The PDK used here is IHP SG13G2 with a modified .lib file: the timing, capacitance and power values were changed, while the .lef, .gds and wire RC files are unchanged. All results below are for the modified .lib, and differ from what the original PDK gives.

$ cat src/rtl/rf_wb_arbiter_pkg.sv
// Shared types for the register-file writeback arbiter: data/address widths,
// source-select enum and the async result FIFO entry.
package rf_wb_arbiter_pkg;

  localparam int DW = 32;
  localparam int AW = 5;

  typedef enum logic [1:0] {
    SRC_NONE,
    SRC_PIPE,
    SRC_ASYNC
  } src_e;

  typedef struct packed {
    logic [AW-1:0] rd;
    logic [DW-1:0] wd;
  } wb_entry_t;

endpackage

$ cat src/rtl/rf_wb_arbiter_wb_fifo.sv
// Synchronous FIFO of writeback entries; a push while full is dropped,
// and a pop of an empty FIFO is ignored. DEPTH must be a power of 2.
module wb_fifo
  import rf_wb_arbiter_pkg::*;
#(
  parameter int DEPTH = 4
) (
  input  logic                   clk,
  input  logic                   rst,
  input  logic                   push,
  input  wb_entry_t              push_data,
  input  logic                   pop,
  output wb_entry_t              head,
  output logic                   full,
  output logic                   empty,
  output logic [$clog2(DEPTH):0] count
);

  localparam int PW = $clog2(DEPTH);

  wb_entry_t     mem_q [DEPTH];
  wb_entry_t     mem_d [DEPTH];
  logic [PW-1:0] wr_ptr_q, wr_ptr_d;
  logic [PW-1:0] rd_ptr_q, rd_ptr_d;
  logic [PW:0]   count_q, count_d;
  logic          do_push, do_pop;

  assign full  = (count_q == (PW+1)'(DEPTH));
  assign empty = (count_q == '0);
  assign count = count_q;
  assign head  = mem_q[rd_ptr_q];

  always_comb begin
    do_push  = push && !full;
    do_pop   = pop && !empty;
    mem_d    = mem_q;
    wr_ptr_d = wr_ptr_q;
    rd_ptr_d = rd_ptr_q;
    count_d  = count_q;
    if (do_push) begin
      mem_d[wr_ptr_q] = push_data;
      wr_ptr_d        = wr_ptr_q + 1'b1;
    end
    if (do_pop) begin
      rd_ptr_d = rd_ptr_q + 1'b1;
    end
    case ({do_push, do_pop})
      2'b10:   count_d = count_q + 1'b1;
      2'b01:   count_d = count_q - 1'b1;
      default: count_d = count_q;
    endcase
  end

  // Storage is not reset; clearing the pointers is enough to discard entries.
  always_ff @(posedge clk) begin
    mem_q <= mem_d;
    if (rst) begin
      wr_ptr_q <= '0;
      rd_ptr_q <= '0;
      count_q  <= '0;
    end else begin
      wr_ptr_q <= wr_ptr_d;
      rd_ptr_q <= rd_ptr_d;
      count_q  <= count_d;
    end
  end

endmodule

$ cat src/rtl/rf_wb_arbiter.sv
// Single RF write-port master merging pipeline writebacks with buffered async
// results, plus a pending-destination scoreboard. Define WB_TRACE_EN to trace writes.
module rf_wb_arbiter
  import rf_wb_arbiter_pkg::*;
#(
  parameter int FIFO_DEPTH = 4,
  parameter int STARVE_MAX = 8
) (
  input  logic                        clk,
  input  logic                        rst,
  input  logic                        pipe_we,
  input  logic [AW-1:0]               pipe_rd,
  input  logic [DW-1:0]               pipe_wd,
  output logic                        pipe_hold,
  input  logic                        as_valid,
  output logic                        as_ready,
  input  logic [AW-1:0]               as_rd,
  input  logic [DW-1:0]               as_wd,
  input  logic                        iss_valid,
  input  logic [AW-1:0]               iss_rd,
  output logic [31:0]                 pend_mask,
  output logic [AW-1:0]               A3,
  output logic [DW-1:0]               WD,
  output logic                        RFWr,
  output logic [$clog2(FIFO_DEPTH):0] fifo_cnt
);

  localparam int SW = $clog2(STARVE_MAX + 1);

  logic          p_sel, pop, push, full, empty;
  wb_entry_t     head, push_data;
  src_e          sel;
  logic [AW-1:0] a3_q, a3_d;
  logic [DW-1:0] wd_q, wd_d;
  logic          rfwr_q, rfwr_d;
  logic          hold_q, hold_d;
  logic [31:0]   pend_q, pend_d, set_vec, clr_vec;
  logic [SW-1:0] starve_q, starve_d;

  assign push_data = '{rd: as_rd, wd: as_wd};
  assign push      = as_valid && !full;
  assign as_ready  = !full;
  assign A3        = a3_q;
  assign WD        = wd_q;
  assign RFWr      = rfwr_q;
  assign pipe_hold = hold_q;
  assign pend_mask = pend_q;

  wb_fifo #(.DEPTH(FIFO_DEPTH)) u_fifo (
    .clk      (clk),
    .rst      (rst),
    .push     (push),
    .push_data(push_data),
    .pop      (pop),
    .head     (head),
    .full     (full),
    .empty    (empty),
    .count    (fifo_cnt)
  );

  always_comb begin
    p_sel  = pipe_we && (pipe_rd != '0);
    pop    = !p_sel && !empty;
    sel    = p_sel ? SRC_PIPE : (pop ? SRC_ASYNC : SRC_NONE);
    a3_d   = a3_q;
    wd_d   = wd_q;
    rfwr_d = 1'b0;
    case (sel)
      SRC_PIPE: begin
        a3_d   = pipe_rd;
        wd_d   = pipe_wd;
        rfwr_d = 1'b1;
      end
      // An r0 entry still consumes its slot but never reaches the RF.
      SRC_ASYNC: begin
        if (head.rd != '0) begin
          a3_d   = head.rd;
          wd_d   = head.wd;
          rfwr_d = 1'b1;
        end
      end
      default: ;
    endcase

    starve_d = '0;
    if (!empty && !pop) begin
      starve_d = (starve_q == SW'(STARVE_MAX)) ? starve_q : starve_q + 1'b1;
    end
    hold_d = hold_q;
    if (pop) begin
      hold_d = 1'b0;
    end else if (starve_q == SW'(STARVE_MAX)) begin
      hold_d = 1'b1;
    end

    set_vec = (iss_valid && (iss_rd != '0)) ? (32'd1 << iss_rd) : '0;
    clr_vec = pop ? (32'd1 << head.rd) : '0;
    pend_d  = set_vec | (pend_q & ~clr_vec);
  end

  always_ff @(posedge clk) begin
    if (rst) begin
      a3_q     <= '0;
      wd_q     <= '0;
      rfwr_q   <= 1'b0;
      hold_q   <= 1'b0;
      pend_q   <= '0;
      starve_q <= '0;
    end else begin
      a3_q     <= a3_d;
      wd_q     <= wd_d;
      rfwr_q   <= rfwr_d;
      hold_q   <= hold_d;
      pend_q   <= pend_d;
      starve_q <= starve_d;
    end
  end

`ifdef WB_TRACE_EN
  src_e src_q;

  always_ff @(posedge clk) begin
    src_q <= rst ? SRC_NONE : sel;
  end

  always @(posedge clk) begin
    if (rfwr_q) begin
      $display("[WB] A3=%0d WD=%h src=%s fifo_cnt=%0d", a3_q, wd_q,
               (src_q == SRC_PIPE) ? "PIPE" : "ASYNC", fifo_cnt);
    end
  end
`endif

endmodule

$ cat config.mk
export PLATFORM = ihp-sg13g2
export DESIGN_NAME = rf_wb_arbiter
export DESIGN_NICKNAME = d
export VERILOG_FILES = /design/src/rtl/rf_wb_arbiter_pkg.sv /design/src/rtl/rf_wb_arbiter_wb_fifo.sv /design/src/rtl/rf_wb_arbiter.sv
export SDC_FILE = /design/constraint.sdc
export NUM_CORES = 1
export LEC_CHECK = 0
export BUFFER_PORTS_ARGS = -buffer_cell sg13g2_buf_2
export CELL_PAD_IN_SITES_DETAIL_PLACEMENT = 2
export CELL_PAD_IN_SITES_GLOBAL_PLACEMENT = 2
export CORE_ASPECT_RATIO = 1.2
export CORE_MARGIN = 20
export CORE_UTILIZATION = 42
export CTS_CLUSTER_DIAMETER = 80
export DETAILED_ROUTE_END_ITERATION = 8
export LIB_FILES = /design/modified/sg13g2_stdcell_typ_1p20V_25C.lib
export PLACE_DENSITY_LB_ADDON = 0.05
export SETUP_SLACK_MARGIN = 0.5
export SLEW_MARGIN = 20
export SYNTH_ARGS = -nofsm -noshare
export SYNTH_HDL_FRONTEND = slang
export SYNTH_HIERARCHICAL = 1
export SYNTH_SLANG_ARGS = --single-unit
$ cat constraint.sdc
create_clock -name clk -period 1.6 [get_ports clk]
set_input_delay 0.16 -clock clk [delete_from_list [all_inputs] [get_ports clk]]
set_output_delay 0.16 -clock clk [all_outputs]
set_load 0.05 [all_outputs]
$ cat ihp-sg13g2_excerpts/config.mk
# Some lines of ihp-sg13g2/config.mk
# The design's config.mk overrides what is set with ?=.
export DONT_USE_CELLS += \
sg13g2_lgcp_1 \
sg13g2_sighold \
sg13g2_slgcp_1 \
sg13g2_dfrbp_2
export CORE_MARGIN ?= 17.5
export PLACE_DENSITY ?= 0.65
export MIN_ROUTING_LAYER    ?= Metal2
export MAX_ROUTING_LAYER    ?= Metal5
$ cat ihp-sg13g2_excerpts/tech.lef
# Some lines of ihp-sg13g2/lef/sg13g2_tech.lef
LAYER Metal1
  TYPE ROUTING ;
  DIRECTION HORIZONTAL ;
  PITCH 0.42 ;
  WIDTH 0.16 ;
END Metal1
LAYER Metal2
  TYPE ROUTING ;
  DIRECTION VERTICAL ;
  PITCH 0.48 ;
  WIDTH 0.20 ;
END Metal2
LAYER Metal3
  TYPE ROUTING ;
  DIRECTION HORIZONTAL ;
  PITCH 0.42 ;
  WIDTH 0.20 ;
END Metal3
LAYER Metal4
  TYPE ROUTING ;
  DIRECTION VERTICAL ;
  PITCH 0.48 ;
  WIDTH 0.20 ;
END Metal4
LAYER Metal5
  TYPE ROUTING ;
  DIRECTION HORIZONTAL ;
  PITCH 0.42 ;
  WIDTH 0.20 ;
END Metal5
# Some lines of ihp-sg13g2/lef/sg13g2_stdcell.lef
SITE CoreSite
  CLASS CORE ;
  SIZE 0.48 BY 3.78 ;
END CoreSite
$ cat ihp-sg13g2_excerpts/setRC.tcl
# Some lines of ihp-sg13g2/setRC.tcl
# kohm/um and pF/um, for estimates until the routed wires are extracted.
set_layer_rc -layer Metal2 -resistance 2.53519E-03 -capacitance 1.69121E-04
set_layer_rc -layer Metal3 -resistance 1.54329E-03 -capacitance 1.82832E-04
set_layer_rc -layer Metal4 -resistance 6.31424E-04 -capacitance 1.66454E-04
set_layer_rc -layer Metal5 -resistance 6.84051E-04 -capacitance 8.57431E-05
set_wire_rc -signal -resistance 2.07259E-03 -capacitance 1.73072E-04
set_wire_rc -clock -resistance 2.48603E-03 -capacitance 1.44812E-04
$ cat ihp-sg13g2_excerpts/modified/cells.lib
/* modified .lib: these are not the original PDK's values */
/* An excerpt, not the whole library; the values are the modified ones that the flow read. It holds,
   for a selection of cell families, the type with the most total area after synthesis of the first
   run. It also covers part of the worst setup path after synthesis of the first run. Delay tables
   are given for some arcs of that path, cut to the rows and columns near its slews and loads. Where
   several tables fit an arc's edges, the slowest sets its delay; tables that set no delay on this
   path are left out. The other tables are samples, cut to their first index points. Everything else
   is left out. */
/* /design/modified/sg13g2_stdcell_typ_1p20V_25C.lib (modified) */
library (sg13g2_stdcell_typ_1p20V_25C) {
  delay_model : table_lookup;
  capacitive_load_unit (1,pf);
  leakage_power_unit : "1pW";
  time_unit : "1ns";
  voltage_unit : "1V";
  nom_voltage : 1.2;
  power_lut_template (POWER_7x7ds1) {
    variable_1 : input_transition_time;
    variable_2 : total_output_net_capacitance;
  }
  lu_table_template (TIMING_DELAY_7x7ds1) {
    variable_1 : input_net_transition;
    variable_2 : total_output_net_capacitance;
  }
  power_lut_template (passive_POWER_7x1ds1) {
    variable_1 : input_transition_time;
  }
  cell (sg13g2_a21oi_1) {
    area : 9.072;
    pin (Y) {
      direction : "output";
      function : "!((A1*A2)+B1)";
      max_capacitance : 0.3;
      timing () {
        related_pin : "A2";
        timing_sense : negative_unate;
        timing_type : combinational;
        cell_fall (TIMING_DELAY_7x7ds1) {
          index_1 ("0.0186, 0.0966");
          index_2 ("0.001, 0.0234, 0.039");
          values ( \
            "0.0323575, 0.1023, 0.149667", \
            "0.0536686, 0.129931, 0.177692" \
          );
        }
      }
    }
    pin (A1) {
      direction : "input";
      capacitance : 0.0039181;
    }
    pin (A2) {
      direction : "input";
      capacitance : 0.00396434;
    }
    pin (B1) {
      direction : "input";
      capacitance : 0.00374178;
    }
  }
  cell (sg13g2_a221oi_1) {
    area : 14.5152;
    cell_leakage_power : 86.8208;
    pin (Y) {
      direction : "output";
      function : "!((A1*A2)+(B1*B2)+C1)";
      max_capacitance : 0.3;
    }
    pin (A1) {
      direction : "input";
      capacitance : 0.00385652;
    }
    pin (A2) {
      direction : "input";
      capacitance : 0.00390321;
    }
    pin (B1) {
      direction : "input";
      capacitance : 0.00380189;
    }
    pin (B2) {
      direction : "input";
      capacitance : 0.00392677;
    }
    pin (C1) {
      direction : "input";
      capacitance : 0.00371267;
    }
  }
  cell (sg13g2_and4_1) {
    area : 14.5152;
    cell_leakage_power : 129.123;
    pin (X) {
      direction : "output";
      function : "(A*B*C*D)";
      max_capacitance : 0.3;
      timing () {
        related_pin : "A";
        timing_sense : positive_unate;
        timing_type : combinational;
        cell_rise (TIMING_DELAY_7x7ds1) {
          index_1 ("0.0186, 0.0966, 0.174");
          index_2 ("0.001, 0.0234, 0.039");
          values ( \
            "0.0568915, 0.098325, 0.121109", \
            "0.07193, 0.113707, 0.13645", \
            "0.0842125, 0.126447, 0.149342" \
          );
        }
      }
    }
    pin (A) {
      direction : "input";
      capacitance : 0.00239347;
    }
    pin (B) {
      direction : "input";
      capacitance : 0.00252075;
    }
    pin (C) {
      direction : "input";
      capacitance : 0.0025161;
    }
    pin (D) {
      direction : "input";
      capacitance : 0.00252414;
    }
  }
  cell (sg13g2_buf_16) {
    area : 45.36;
    cell_leakage_power : 831.234;
    pin (X) {
      direction : "output";
      function : "A";
      max_capacitance : 4.8;
    }
    pin (A) {
      direction : "input";
      capacitance : 0.0153449;
    }
  }
  cell (sg13g2_buf_2) {
    area : 9.072;
    pin (X) {
      direction : "output";
      function : "A";
      max_capacitance : 0.6;
      timing () {
        related_pin : "A";
        timing_sense : positive_unate;
        timing_type : combinational;
        cell_fall (TIMING_DELAY_7x7ds1) {
          index_1 ("0.0186, 0.0966");
          index_2 ("0.001, 0.0468");
          values ( \
            "0.0555534, 0.111537", \
            "0.0885691, 0.145736" \
          );
        }
      }
    }
    pin (A) {
      direction : "input";
      capacitance : 0.00235733;
    }
  }
  cell (sg13g2_dfrbpq_1) {
    area : 48.9888;
    cell_leakage_power : 423.728;
    pin (Q) {
      direction : "output";
      function : "IQ";
      max_capacitance : 0.3;
      timing () {
        related_pin : "CLK";
        timing_sense : non_unate;
        timing_type : rising_edge;
        cell_rise (TIMING_DELAY_7x7ds1) {
          index_1 ("0.0186, 0.0966");
          index_2 ("0.001, 0.0234");
          values ( \
            "0.140681, 0.1994", \
            "0.174495, 0.233732" \
          );
        }
      }
    }
    pin (CLK) {
      direction : "input";
      capacitance : 0.00357289;
      internal_power () {
        rise_power (passive_POWER_7x1ds1) {
          index_1 ("0.0186, 0.0966");
          values ( \
            "0.00872697, 0.0084218" \
          );
        }
      }
    }
    pin (D) {
      direction : "input";
      capacitance : 0.00183131;
    }
    pin (RESET_B) {
      direction : "input";
      capacitance : 0.00656179;
    }
    ff (IQ,IQN) {
      clear : "RESET_B'";
      clocked_on : "CLK";
      next_state : "D";
    }
  }
  cell (sg13g2_inv_1) {
    area : 5.4432;
    cell_leakage_power : 27.0914;
    pin (Y) {
      direction : "output";
      function : "!(A)";
      max_capacitance : 0.3;
      timing () {
        related_pin : "A";
        timing_sense : negative_unate;
        timing_type : combinational;
        cell_rise (TIMING_DELAY_7x7ds1) {
          index_1 ("0.0186, 0.0966");
          index_2 ("0.001, 0.0234, 0.039");
          values ( \
            "0.0176856, 0.0730113, 0.110198", \
            "0.0342567, 0.109546, 0.148214" \
          );
        }
      }
    }
    pin (A) {
      direction : "input";
      capacitance : 0.00275275;
    }
  }
  cell (sg13g2_mux2_1) {
    area : 18.144;
    cell_leakage_power : 179.827;
    pin (X) {
      direction : "output";
      function : "(!S*A0)+(S*A1)";
      max_capacitance : 0.3;
      internal_power () {
        related_pin : "S";
        rise_power (POWER_7x7ds1) {
          index_1 ("0.0186, 0.0966, 0.174");
          index_2 ("0.001, 0.0234");
          values ( \
            "0.00762449, 0.00794419", \
            "0.00754776, 0.00785125", \
            "0.00752155, 0.00776557" \
          );
        }
      }
    }
    pin (A0) {
      direction : "input";
      capacitance : 0.0035313;
    }
    pin (A1) {
      direction : "input";
      capacitance : 0.00366345;
    }
    pin (S) {
      direction : "input";
      capacitance : 0.00641389;
    }
  }
  cell (sg13g2_mux4_1) {
    area : 38.1024;
    pin (X) {
      direction : "output";
      function : "(A0*(!S0*!S1))+(A1*(S0*!S1))+(A2*(!S0*S1))+(A3*(S0*S1))";
      max_capacitance : 0.3;
      timing () {
        related_pin : "S0";
        timing_sense : negative_unate;
        timing_type : combinational;
        when : "(A2 * !A3 * S1)";
        cell_fall (TIMING_DELAY_7x7ds1) {
          index_1 ("0.0966, 0.174, 0.3294");
          index_2 ("0.001, 0.0234");
          values ( \
            "0.168788, 0.226966", \
            "0.186973, 0.245088", \
            "0.213731, 0.271708" \
          );
        }
      }
    }
    pin (A0) {
      direction : "input";
      capacitance : 0.00353365;
    }
    pin (A1) {
      direction : "input";
      capacitance : 0.00350487;
    }
    pin (A2) {
      direction : "input";
      capacitance : 0.00353193;
    }
    pin (A3) {
      direction : "input";
      capacitance : 0.00361037;
    }
    pin (S0) {
      direction : "input";
      capacitance : 0.010476;
    }
    pin (S1) {
      direction : "input";
      capacitance : 0.00637292;
    }
  }
  cell (sg13g2_nand2_1) {
    area : 7.2576;
    cell_leakage_power : 64.184;
    pin (Y) {
      direction : "output";
      function : "!(A*B)";
      max_capacitance : 0.3;
      timing () {
        related_pin : "A";
        timing_sense : negative_unate;
        timing_type : combinational;
        cell_rise (TIMING_DELAY_7x7ds1) {
          index_1 ("0.0186, 0.0966, 0.174");
          index_2 ("0.001, 0.0234");
          values ( \
            "0.0127221, 0.0486418", \
            "0.0244751, 0.0725273", \
            "0.0303404, 0.0914525" \
          );
        }
      }
      internal_power () {
        related_pin : "B";
        rise_power (POWER_7x7ds1) {
          index_1 ("0.0186, 0.0966");
          index_2 ("0.001, 0.0234, 0.039");
          values ( \
            "0.00128516, 0.00138236, 0.0013661", \
            "0.00118465, 0.00129268, 0.0012961" \
          );
        }
      }
    }
    pin (A) {
      direction : "input";
      capacitance : 0.00253962;
    }
    pin (B) {
      direction : "input";
      capacitance : 0.00262075;
    }
  }
  cell (sg13g2_nor3_2) {
    area : 16.3296;
    pin (Y) {
      direction : "output";
      function : "!(A+B+C)";
      max_capacitance : 0.6;
      timing () {
        related_pin : "A";
        timing_sense : negative_unate;
        timing_type : combinational;
        cell_rise (TIMING_DELAY_7x7ds1) {
          index_1 ("0.0186, 0.0966");
          index_2 ("0.001, 0.0468");
          values ( \
            "0.0558563, 0.21961", \
            "0.0759123, 0.241497" \
          );
        }
      }
    }
    pin (A) {
      direction : "input";
      capacitance : 0.00656605;
    }
    pin (B) {
      direction : "input";
      capacitance : 0.00655705;
    }
    pin (C) {
      direction : "input";
      capacitance : 0.00635191;
    }
  }
  cell (sg13g2_nor4_1) {
    area : 10.8864;
    cell_leakage_power : 50.8785;
    pin (Y) {
      direction : "output";
      function : "!(A+B+C+D)";
      max_capacitance : 0.3;
    }
    pin (A) {
      direction : "input";
      capacitance : 0.00340489;
    }
    pin (B) {
      direction : "input";
      capacitance : 0.00342342;
    }
    pin (C) {
      direction : "input";
      capacitance : 0.00338846;
    }
    pin (D) {
      direction : "input";
      capacitance : 0.00322915;
    }
  }
  cell (sg13g2_o21ai_1) {
    area : 9.072;
    cell_leakage_power : 103.845;
    pin (Y) {
      direction : "output";
      function : "!((A1+A2)*B1)";
      max_capacitance : 0.3;
      timing () {
        related_pin : "A1";
        timing_sense : negative_unate;
        timing_type : combinational;
        cell_rise (TIMING_DELAY_7x7ds1) {
          index_1 ("0.0186, 0.0966");
          index_2 ("0.001, 0.0234");
          values ( \
            "0.0401049, 0.134176", \
            "0.057209, 0.153619" \
          );
        }
      }
    }
    pin (A1) {
      direction : "input";
      capacitance : 0.00407958;
    }
    pin (A2) {
      direction : "input";
      capacitance : 0.00404213;
    }
    pin (B1) {
      direction : "input";
      capacitance : 0.00388365;
    }
  }
  cell (sg13g2_or2_1) {
    area : 9.072;
    cell_leakage_power : 90.767;
    pin (X) {
      direction : "output";
      function : "(A+B)";
      max_capacitance : 0.3;
      timing () {
        related_pin : "A";
        timing_sense : positive_unate;
        timing_type : combinational;
        cell_rise (TIMING_DELAY_7x7ds1) {
          index_1 ("0.0186, 0.0966, 0.174");
          index_2 ("0.001, 0.0234, 0.039");
          values ( \
            "0.0450934, 0.0978728, 0.132619", \
            "0.0748243, 0.128022, 0.162811", \
            "0.0939976, 0.147891, 0.182647" \
          );
        }
      }
    }
    pin (A) {
      direction : "input";
      capacitance : 0.00232062;
    }
    pin (B) {
      direction : "input";
      capacitance : 0.00215929;
    }
  }
  cell (sg13g2_tiehi) {
    area : 7.2576;
    cell_leakage_power : 44.1302;
    pin (L_HI) {
      direction : "output";
      function : "1";
    }
  }
  cell (sg13g2_xnor2_1) {
    area : 14.5152;
    cell_leakage_power : 118.808;
    pin (Y) {
      direction : "output";
      function : "!(A^B)";
      max_capacitance : 0.3;
      timing () {
        related_pin : "A";
        timing_sense : non_unate;
        timing_type : combinational;
        cell_rise (TIMING_DELAY_7x7ds1) {
          index_1 ("0.0186, 0.0966");
          index_2 ("0.001, 0.0234");
          values ( \
            "0.0516763, 0.177094", \
            "0.0778409, 0.207654" \
          );
        }
      }
    }
    pin (A) {
      direction : "input";
      capacitance : 0.00494718;
    }
    pin (B) {
      direction : "input";
      capacitance : 0.00447771;
    }
  }
}
Results with the modified .lib:
== Cells and area after synthesis of the first run, for the excerpt's cell types ==
Cells by type
  dfrbpq_1: number 230, area 11267.4 um^2
  mux2_1: number 150, area 2721.6 um^2
  mux4_1: number 37, area 1409.8 um^2
  nand2_1: number 98, area 711.2 um^2
  a221oi_1: number 35, area 508.0 um^2
  buf_16: number 8, area 362.9 um^2
  a21oi_1: number 39, area 353.8 um^2
  o21ai_1: number 38, area 344.7 um^2
  inv_1: number 46, area 250.4 um^2
  nor4_1: number 19, area 206.8 um^2
  buf_2: number 13, area 117.9 um^2
  and4_1: number 6, area 87.1 um^2
  xnor2_1: number 4, area 58.1 um^2
  nor3_2: number 3, area 49.0 um^2
  or2_1: number 4, area 36.3 um^2
  tiehi: number 2, area 14.5 um^2
  types not in the excerpt (21): number 146, area 1605.6 um^2
  total: number 878, area 20105.3 um^2

== Slew, load and delay along the worst setup path after synthesis of the first run ==
Ideal clock, no wire load.
Launch
  kind: register to register
  launch clock arrival: 0.0000 ns
Arcs
  dfrbpq_1: pins CLK -> Q, transitions rise -> rise, input transition 0.0000 ns, fanout 1, load 0.0021 pF, cell delay 0.1354 ns
  buf_1: pins A -> X, transitions rise -> rise, input transition 0.0191 ns, fanout 3, load 0.0126 pF, cell delay 0.0764 ns
  buf_2: pins A -> X, transitions rise -> rise, input transition 0.0555 ns, fanout 10, load 0.1248 pF, cell delay 0.2306 ns
  mux4_1: pins S0 -> X, transitions rise -> fall, input transition 0.2382 ns, fanout 1, load 0.0023 pF, cell delay 0.2014 ns
  buf_2: pins A -> X, transitions fall -> fall, input transition 0.0288 ns, fanout 8, load 0.0282 pF, cell delay 0.0932 ns
  nor3_2: pins A -> Y, transitions fall -> rise, input transition 0.0503 ns, fanout 3, load 0.0145 pF, cell delay 0.1124 ns
  a21o_1: pins A2 -> X, transitions rise -> rise, input transition 0.1056 ns, fanout 1, load 0.0078 pF, cell delay 0.1054 ns
  buf_8: pins A -> X, transitions rise -> rise, input transition 0.0362 ns, fanout 9, load 0.0477 pF, cell delay 0.0753 ns
  buf_8: pins A -> X, transitions rise -> rise, input transition 0.0342 ns, fanout 10, load 0.0402 pF, cell delay 0.0718 ns
  a21oi_1: pins A2 -> Y, transitions rise -> fall, input transition 0.0309 ns, fanout 1, load 0.0038 pF, cell delay 0.0447 ns
  a221oi_1: pins B2 -> Y, transitions fall -> rise, input transition 0.0548 ns, fanout 1, load 0.0018 pF, cell delay 0.0948 ns
At the end point
  arrival: 1.2415 ns
  data required time: 1.4813 ns
  path slack: 0.2398 ns

Results with the modified .lib:
==> out/results.md, run 1 <==
### Floorplanning
- **Die Y-Extent** 280 µm
- **Floorplan Core Area** 46700 µm²
- **DIE AREA** 67000 µm²
- **starting density of the core** 0.431
- **horizontal extent of the die** 240 µm
- **number of top-level pins** 159
- **tap cells** 0
- **FP Rows** 62

### STA
- **Slew Limit Headroom** 0.833
- **clock tree skew after final layout** 5.66 ps
- **slew at the pin with the worst max-slew slack** 418 ps
- **Setup-failing EPs final** 0
- **worst setup slack after layout** 436 ps
- **final-layout setup total negative slack** 0 ps
- **peak clock frequency supported by timing** 859 MHz
- **minimum period implied by the final worst setup slack** 1160 ps
- **RSZ-0062 raised after global routing** true
- **worst-case hold slack** 62.1 ps
- **number of max-fanout violations in the final report** 0
- **total count of max-transition violations in the final report** 0
- **Final Hold Vio Count** 0
- **Period Utilization, post-route** 0.728

### Global routing
- **Metal2 track utilization from global routing** 0.237
- **wire length of the first global-routing pass** 67500 µm
- **Metal3 track demand over resource** 0.128
- **Metal4 demand-to-capacity share in global routing** 0
- **number of antenna violations at the first check in global routing** 0
- **most congested layer reported by global routing** Metal2
- **number of global-route vias before repair** 8686
- **pin count of the biggest net entering global routing** 9
- **All-Layer GR Usage** 0.0881
- **final global-route overflow total** 0

### Placed design
- **setup slack at placement** 68.5 ps
- **placed inst area** 22900 µm²
- **global placer's final weighted congestion** 0.510
- **port bufs** 158
- **Detailed Place HPWL** 34200 µm

### Clocking
- **number of buffers created by CTS** 38
- **CTS H-tree depth** 3
- **clock tree root buffer cell** sg13g2_buf_8
- **CTS tree** done
- **Hold-fix buffers, CTS** 0
- **clock transition at the registers of the reported paths** 20 ps
- **clock latency on the worst-skew pair** 260 ps
- **Max Root-Sink Buffers** 3
- **CTS sink cnt** 230

### Pwr
- **Power per Cell Area** 546 nW/µm²
- **sum of internal, switching and leakage power** 14200 µW
- **static power due to leakage** 1.08 µW
- **Peak VDD IR** 0.0111 V

### Critical path
- **crit path max fanout** 7
- **WP data arrival** 1290 ps
- **crit path kind** flop to flop
- **kind of end point of the critical path** flop
- **type of origin of the critical path** flop
- **required time worst endpoint** 1730 ps

### Final layout
- **Reg area** 11300 µm²
- **Fill cells** 2673
- **layout overhead on the synthesized area** 29.3%
- **most common cell after layout, fill and taps aside** sg13g2_tiehi
- **number of diodes** 0
- **fraction of layout cells with a size suffix above 1** 0.234
- **area occupied by multi-input gates** 7690 µm²
- **number of nets in the final layout** 1464
- **commonest non-fill, non-tap cells in the layout** 230 x sg13g2_tiehi, 225 x sg13g2_dfrbpq_1, 179 x sg13g2_buf_2, 150 x sg13g2_mux2_1, 97 x sg13g2_nand2_1
- **final instance area** 26000 µm²

### Detailed routing
- **DRT antenna net count** 0
- **number of vias after detailed routing** 7805
- **number of remaining DRC errors** 0
- **detailed-routing iteration count for the pre-antenna-repair pass** 4
- **routed length per instance** 33.4 µm
- **DRT Wirelength** 46200 µm
- **Vias per Instance** 5.65
- **number of violations reported at the end of detailed-routing iteration 0** 344

### Synthesis
- **ys flop type** sg13g2_dfrbpq_1
- **cell count after synthesis** 878
- **average instance area after synthesis** 22.9 µm²
- **Netlist cell types** 37
- **area of the mapped netlist** 20100 µm²
- **share of synthesized area occupied by flip-flops and latches** 0.560
- **post-synthesis register bit count** 230
- **number of warnings issued by yosys** 4

### Run status
- **result of the run** complete, no violations

### Job
- **maximum capacitance violations** 0

### Worst hold path
- **worst hold-check path type** input pin to flop

-- report_power, final --
part,switching (µW),internal (µW),total [µW]
registers,529,7430,7960
logic,1090,964,2050
clock network,1890,2290,4180
-- area by class of cell --
class,count,area share
inverters,46,0.00963
flip-flops and latches,230,0.434
tie cells,230,0.0642
repair buffers,306,0.132
clock buffers,42,0.0649
multi-input cells,528,0.296
-- layer usage --
metal / up-vias / routed length (µm)
Metal5: - / 0
Metal4: 0 / 390
Metal3: 58 / 18100
Metal2: 3591 / 27600
Metal1: 4156 / -
-- cell families (layout without fill, tap and decap cells) --
| logic type | after synthesis | count (layout) | synth area share |
|---|---|---|---|
| compound gates | 119 | 119 | 0.0643 |
| xor+xnor | 6 | 6 | 0.00433 |
| buf+inv | 118 | 394 | 0.0695 |
| flops | 230 | 230 | 0.560 |
| mux | 187 | 187 | 0.205 |
| other cells | 2 | 230 | 0.000722 |
| simple gates | 216 | 216 | 0.0952 |
-- registers in the layout, summed over array words and instances, names as in the netlist --
register	cells
u_fifo/rd_ptr_q	2
u_fifo/count	3
pipe_hold	1
A3	5
pend_mask	32
u_fifo/mem_q	148
starve_q	4
WD	32
u_fifo/wr_ptr_q	2
RFWr	1
-- path summary, 6_finish.rpt --
path                      start  slack (ps)  cells after the start      endpoint
max          u_fifo/rd_ptr_q[0]         440                      8        WD[26]
min                 pipe_wd[29]          60                      3        WD[29]
max reg2reg  u_fifo/rd_ptr_q[0]         440                      8        WD[26]
min reg2reg        pend_mask[0]         220                      1  pend_mask[0]
-- synthesized netlist by cell type (13+ instances only) --
library cell	count	area [µm²]
sg13g2_inv_1	46	250
sg13g2_buf_8	15	354
sg13g2_a21oi_1	39	354
sg13g2_nor3_1	22	200
sg13g2_nand2_1	98	711
sg13g2_o21ai_1	38	345
sg13g2_a221oi_1	35	508
sg13g2_mux2_1	150	2720
sg13g2_mux4_1	37	1410
sg13g2_buf_2	13	118
sg13g2_buf_1	29	210
sg13g2_dfrbpq_1	230	11300
sg13g2_nor2_1	16	116
sg13g2_nor4_1	19	207
sg13g2_nand2b_1	14	127
-- worst max-delay path, stage by stage (launching register included) --
cell and delay, ps:
sg13g2_dfrbpq_2 220, sg13g2_buf_8 100, sg13g2_mux4_1 180, sg13g2_nor3_2 90, sg13g2_a21o_2 130, sg13g2_buf_8 80, sg13g2_buf_16 70, sg13g2_a21oi_2 40
sg13g2_a221oi_1 120
-- metrics by stage --
stage,utilization,instances
6_report,0.557,1382
5_1_grt,0.557,1382
4_1_cts,0.537,1351
3_5_place_dp,0.491,1288
3_3_place_gp,0.491,1288
2_1_floorplan,-,1106
-- what timing repair did --
item	CTS	global route
pin swaps	9	49
setup buffers	21	31
resized for setup	45	88
endpoints found under the setup margin	206	168
Power figures use the tool's default switching activity.
==> run 2, diff against run 1 <==
==> constraint.sdc (replaced) <==
create_clock -name clk -period 1.1 [get_ports clk]
set_input_delay 0.11 -clock clk [delete_from_list [all_inputs] [get_ports clk]]
set_output_delay 0.11 -clock clk [all_outputs]
set_load 0.05 [all_outputs]
Results with the modified .lib:
==> run 2 against run 1 <==
Compared with the run above:
- the flow now finishes with violations (negative setup slack)
- clock-buffer cell count unchanged
- maximum frequency decreased by 6.4%
- via count increased by 27%
- cell area increased by 19%
- cell count increased by 12%
- sequential share of layout area decreased by 6.4 points
- die area unchanged
- hold slack got worse by 40 ps
==> out/results.md, run 2 (same netlist as run 1, synthesis figures left out) <==
### Worst hold path
- **Hold Path Stages** 3
- **hold path start** pipe_wd[17]
- **worst hold-check path type** input pin to flop
- **Hold EP** WD[17]

### Critical path
- **endpoint of the worst-slack reg-to-reg timing path** WD[15]
- **crit path max fanout** 7
- **kind of end point of the critical path** flop
- **type of origin of the critical path** flop
- **reg2reg path depth** 9
- **worst setup slack for register-to-register paths** -140 ps
- **Reg2Reg Launch Point** u_fifo/rd_ptr_q[0]
- **timing startpoint of the critical path** u_fifo/rd_ptr_q[0]
- **WP data arrival** 1370 ps
- **required time worst endpoint** 1220 ps
- **crit path kind** flop to flop

### Floorplanning
- **starting density of the core** 0.431
- **number of top-level pins** 159
- **Die Y-Extent** 280 µm
- **Floorplan Core Area** 46700 µm²
- **DIE AREA** 67000 µm²
- **FP Rows** 62
- **tap cells** 0
- **horizontal extent of the die** 240 µm

### Final layout
- **final non-filler cell total** 1544
- **most common cell after layout, fill and taps aside** sg13g2_tiehi
- **fraction of layout cells with a size suffix above 1** 0.339
- **number of nets in the final layout** 1626
- **area occupied by multi-input gates** 8020 µm²
- **commonest non-fill, non-tap cells in the layout** 230 x sg13g2_tiehi, 157 x sg13g2_buf_1, 154 x sg13g2_dfrbpq_1, 150 x sg13g2_mux2_1, 134 x sg13g2_buf_8
- **Largest register FFs** 148
- **Fill cells** 2283
- **Reg area** 11400 µm²
- **number of diodes** 0
- **register with the most flip-flops** u_fifo/mem_q
- **layout overhead on the synthesized area** 53.4%

### Clocking
- **CTS tree** done
- **CTS H-tree depth** 3
- **clock transition at the registers of the reported paths** 30 ps
- **clock tree root buffer cell** sg13g2_buf_8
- **number of buffers created by CTS** 38
- **Max Root-Sink Buffers** 3
- **CTS sink cnt** 230
- **clock latency on the worst-skew pair** 260 ps

### Global routing
- **number of global-route vias before repair** 9672
- **All-Layer GR Usage** 0.107
- **pin count of the biggest net entering global routing** 9
- **final global-route overflow total** 0
- **wire length of the first global-routing pass** 81000 µm
- **number of antenna violations at the first check in global routing** 0

### Placed design
- **setup slack at placement** -52.8 ps
- **global placer's final weighted congestion** 0.518
- **port bufs** 158
- **number of instances in the placed design** 1319
- **Detailed Place HPWL** 35100 µm

### STA
- **RSZ-0062 raised after global routing** true
- **Slew Limit Headroom** 0.839
- **slew at the pin with the worst max-slew slack** 404 ps
- **clock tree skew after final layout** 9.55 ps
- **minimum period implied by the final worst setup slack** 1240 ps
- **peak clock frequency supported by timing** 803 MHz
- **Final Hold Vio Count** 0
- **number of max-fanout violations in the final report** 0
- **Setup-failing EPs final** 61
- **Period Utilization, post-route** 1.13
- **worst setup slack after layout** -145 ps
- **total count of max-transition violations in the final report** 0

### Pwr
- **static power due to leakage** 0.951 µW
- **Power per Cell Area** 721 nW/µm²
- **Peak VDD IR** 0.0175 V

### Detailed routing
- **number of remaining DRC errors** 0
- **total Metal3 wirelength after detailed routing** 24400 µm
- **detailed-routing iteration count for the pre-antenna-repair pass** 5
- **routed length per instance** 44.4 µm
- **wl on Metal2** 41800 µm
- **number of violations reported at the end of detailed-routing iteration 0** 767
- **DRT antenna net count** 0
- **Vias per Instance** 6.42
- **Routed Metal4 length** 2420 µm
- **DRT Wirelength** 68600 µm
- **number of vias after detailed routing** 9918

### Run status
- **result of the run** finished, violations left
- **violations in the final reports** negative setup slack

### Job
- **maximum capacitance violations** 0

==> run 2: final cells by class <==
cell class | instances | share of cell area
inverter | 46 | 0.00882
timing repair buffer | 468 | 0.253
sequential | 230 | 0.370
tie | 230 | 0.0541
clock buffer | 42 | 0.0547
multi-input combinational | 528 | 0.260
==> run 2: how the worst max path moves through the flow <==
stage	endpoint	slack, ps	cells past startpoint
after floorplan	WD[11]	-40	10
after global routing	WD[15]	-200	9
after detailed placement	u_fifo/mem_q[86]	-50	8
after CTS	WD[11]	-10	8
after global placement	u_fifo/mem_q[83]	-30	7
final	WD[15]	-140	9
==> run 2: layer usage <==
layer	track usage	share of wire	vias to the layer above
Metal4	0.00209	0.035	0
Metal3	0.141	0.36	288
Metal5	0	0	-
Metal2	0.305	0.61	5147
Metal1	-	-	4483
==> run 2: critical path, stage by stage, from the launching register on <==
cell,delay (ps)
sg13g2_dfrbpq_2,180
sg13g2_buf_16,80
sg13g2_mux4_1,200
sg13g2_nor2_2,70
sg13g2_a21o_1,120
sg13g2_buf_8,100
sg13g2_buf_2,80
sg13g2_buf_8,60
sg13g2_a21oi_2,50
sg13g2_a221oi_1,150
==> run 2: per-stage QoR <==
stage,area [µm²],power [µW],util,hold WS [ps],setup TNS [ps]
6_report,30800,22200,0.661,22.3,-2860
5_1_grt,30800,22900,0.661,-7.02,-11380
4_1_cts,29100,21100,0.624,0.833,-34.8
3_5_place_dp,23800,14400,0.509,214,-761
3_3_place_gp,23800,14300,0.509,213,-366
2_1_floorplan,22400,13500,-,206,-2340
==> run 2: repair_timing <==
item / 4_1_cts / 5_1_grt
setup endpoints to repair: 305 / 305
gates cloned: 0 / 0
pin swaps: 36 / 70
hold buffers: 14 / 1
gates resized for setup: 379 / 120
setup buffers: 92 / 76
endpoints found under the hold margin: 14 / 1
==> run 2: where the power goes <==
part           switching [µW]  internal (µW)
sequential                946          10800
clock                    2970           3330
combinational            2190           1970
total                    6100          16100
==> run 3, diff against run 2 <==
--- a/config.mk
+++ b/config.mk
@@ -5,7 +5,7 @@
 export SDC_FILE = /design/constraint.sdc
 export NUM_CORES = 1
 export LEC_CHECK = 0
-export BUFFER_PORTS_ARGS = -buffer_cell sg13g2_buf_2
+export BUFFER_PORTS_ARGS = -buffer_cell sg13g2_buf_1
 export CELL_PAD_IN_SITES_DETAIL_PLACEMENT = 2
 export CELL_PAD_IN_SITES_GLOBAL_PLACEMENT = 2
 export CORE_ASPECT_RATIO = 1.2
@@ -13,6 +13,8 @@
 export CORE_UTILIZATION = 42
 export CTS_CLUSTER_DIAMETER = 80
 export DETAILED_ROUTE_END_ITERATION = 8
+export GPL_ROUTABILITY_DRIVEN = 0
+export HOLD_SLACK_MARGIN = 0.05
 export LIB_FILES = /design/modified/sg13g2_stdcell_typ_1p20V_25C.lib
 export PLACE_DENSITY_LB_ADDON = 0.05
 export SETUP_SLACK_MARGIN = 0.5
Results with the modified .lib:
==> run 3 against run 2 <==
Compared with the run above:
- the run still ends with negative setup slack unresolved
- cell area up 1.4%
- sequential share of layout area down 0.53 points
- critical path depth down 1
- combinational power about the same
- largest cell class unchanged
- cell count up 2.7%
==> out/results.md, run 3 (same netlist as run 1, synthesis figures left out) <==
### Final layout
- **layout overhead on the synthesized area** 55.6%
- **most common cell after layout, fill and taps aside** sg13g2_buf_1
- **Fill cells** 2272
- **Largest register FFs** 148
- **final instance area** 31300 µm²
- **area occupied by multi-input gates** 7940 µm²
- **number of nets in the final layout** 1667
- **commonest non-fill, non-tap cells in the layout** 231 x sg13g2_buf_1, 230 x sg13g2_tiehi, 155 x sg13g2_dfrbpq_1, 150 x sg13g2_mux2_1, 134 x sg13g2_buf_8
- **fraction of layout cells with a size suffix above 1** 0.266
- **Reg area** 11400 µm²
- **register with the most flip-flops** u_fifo/mem_q

### Floorplanning
- **tap cells** 0
- **horizontal extent of the die** 240 µm
- **number of top-level pins** 159
- **Floorplan Core Area** 46700 µm²
- **DIE AREA** 67000 µm²
- **starting density of the core** 0.431
- **Die Y-Extent** 280 µm
- **FP Rows** 62

### Global routing
- **number of global-route vias before repair** 10102
- **final global-route overflow total** 0
- **wire length of the first global-routing pass** 83500 µm
- **pin count of the biggest net entering global routing** 9
- **number of antenna violations at the first check in global routing** 1
- **All-Layer GR Usage** 0.110

### Worst hold path
- **hold path start** pipe_rd[2]
- **Hold EP** A3[2]
- **Hold Path Stages** 3
- **worst hold-check path type** input pin to flop

### Clocking
- **clock transition at the registers of the reported paths** 30 ps
- **CTS sink cnt** 230
- **CTS tree** done
- **clock tree root buffer cell** sg13g2_buf_8
- **CTS H-tree depth** 3
- **clock latency on the worst-skew pair** 270 ps
- **Max Root-Sink Buffers** 3
- **number of buffers created by CTS** 38

### Critical path
- **endpoint of the worst-slack reg-to-reg timing path** WD[19]
- **reg2reg path depth** 8
- **CP bufs+invs** 3
- **kind of end point of the critical path** flop
- **family with the most delay on the worst path** compound AO/OA/AOI/OAI gates
- **required time worst endpoint** 1220 ps
- **Reg2Reg Launch Point** u_fifo/rd_ptr_q[0]
- **Crit-path slowest cell** sg13g2_mux4_1
- **type of origin of the critical path** flop
- **WP data arrival** 1360 ps
- **worst setup slack for register-to-register paths** -140 ps
- **Largest stage delay, worst path** 190 ps
- **crit path max fanout** 8
- **crit path kind** flop to flop
- **Worst path most repeated cell** sg13g2_buf_16
- **Critical Path, Cell by Cell** buf_16 > mux4_1 > nor3_2 > a21o_1 > buf_8 > buf_16 > a21oi_2 > a221oi_1
- **stages on the worst setup path** 8

### STA
- **Period Utilization, post-route** 1.13
- **total count of max-transition violations in the final report** 0
- **worst-case hold slack** 83.0 ps
- **slew at the pin with the worst max-slew slack** 592 ps
- **minimum period implied by the final worst setup slack** 1240 ps
- **number of max-fanout violations in the final report** 0
- **Setup-failing EPs final** 106
- **clock tree skew after final layout** 12.7 ps
- **Slew Limit Headroom** 0.764
- **worst setup slack after layout** -141 ps
- **RSZ-0062 raised after global routing** true
- **Final Hold Vio Count** 0
- **peak clock frequency supported by timing** 806 MHz

### Detailed routing
- **number of remaining DRC errors** 0
- **detailed-routing iteration count for the pre-antenna-repair pass** 5
- **number of vias after detailed routing** 10220
- **DRT antenna net count** 0
- **total Metal3 wirelength after detailed routing** 24800 µm
- **Vias per Instance** 6.44
- **Routed Metal4 length** 2670 µm
- **routed length per instance** 44.5 µm
- **DRT Wirelength** 70500 µm
- **wl on Metal2** 43100 µm
- **number of violations reported at the end of detailed-routing iteration 0** 639

### Pwr
- **static power due to leakage** 0.933 µW
- **Peak VDD IR** 0.0239 V
- **sum of internal, switching and leakage power** 22300 µW
- **Power per Cell Area** 713 nW/µm²

### Placed design
- **Detailed Place HPWL** 34900 µm
- **placed inst area** 23500 µm²
- **port bufs** 158

### Job
- **maximum capacitance violations** 0

### Run status
- **violations in the final reports** negative setup slack
- **result of the run** finished, violations left

[run 3: changes by cell type in the layout (fill, tap and decap cells not counted), moves of 2 or more]
cell / delta
sg13g2_buf_4: -5
sg13g2_nor2b_2: -5
sg13g2_nor2b_1: +5
sg13g2_a21oi_2: -6
sg13g2_nand2b_1: +2
sg13g2_a21oi_1: +6
sg13g2_dlygate4sd3_1: +48
sg13g2_buf_2: -75
sg13g2_nand2_1: +6
sg13g2_buf_1: +74
sg13g2_nand2b_2: -2
sg13g2_nand2_2: -6
[run 3: worst max path at each step]
stage               slack [ps]                from     end
floorplan                  -40  u_fifo/rd_ptr_q[0]  WD[11]
global placement           -10  u_fifo/rd_ptr_q[0]  WD[25]
detailed placement         -60  u_fifo/rd_ptr_q[0]  WD[25]
CTS                         20  u_fifo/rd_ptr_q[0]  WD[25]
global route              -170  u_fifo/rd_ptr_q[0]   WD[1]
finish                    -140  u_fifo/rd_ptr_q[0]  WD[19]
[run 3: per-stage QoR]
| step | TNS [ps] | cells | setup slack (ps) | utilization |
|---|---|---|---|---|
| 6_report | -4610 | 1586 | -141 | 0.670 |
| 5_1_grt | -8910 | 1586 | -166 | 0.670 |
| 4_1_cts | 0 | 1524 | 15.9 | 0.634 |
| 3_5_place_dp | -172 | 1322 | -57.1 | 0.502 |
| 3_3_place_gp | -19.5 | 1322 | -12.5 | 0.502 |
| 2_1_floorplan | -2340 | 1106 | -42.1 | - |
[run 3: area by class of cell]
class	instances	area share
flip-flops and latches	230	0.365
repair buffers	509	0.266
multi-input cells	528	0.254
clock buffers	42	0.0539
tie cells	230	0.0534
inverters	46	0.00853
diodes	1	0.000174
[run 3: tightest hold or removal path, cell delays in order]
cell             delay [ps]
sg13g2_buf_1            100
sg13g2_inv_1             40
sg13g2_a221oi_1          60
[run 3: layer usage]
| layer | vias to the layer above | part of all wire | track usage |
|---|---|---|---|
| Metal4 | 0 | 0.038 | 0.00124 |
| Metal2 | 5354 | 0.61 | 0.309 |
| Metal5 | - | 0 | 0 |
| Metal3 | 291 | 0.35 | 0.147 |
| Metal1 | 4575 | - | - |
[run 3: what timing repair did]
action / 4_1_cts / 5_1_grt
pin swaps: 43 / 63
hold buffers: 62 / 1
setup endpoints to repair: 305 / 305
hold endpoints to repair: 140 / 1
setup buffers: 98 / 60
gates resized for setup: 423 / 124
[run 3: power by group]
| part | internal (µW) | total (µW) | switching (µW) |
|---|---|---|---|
| Sequential | 10800 | 11800 | 965 |
| Clock | 3330 | 6320 | 2990 |
| Combinational | 1970 | 4180 | 2210 |
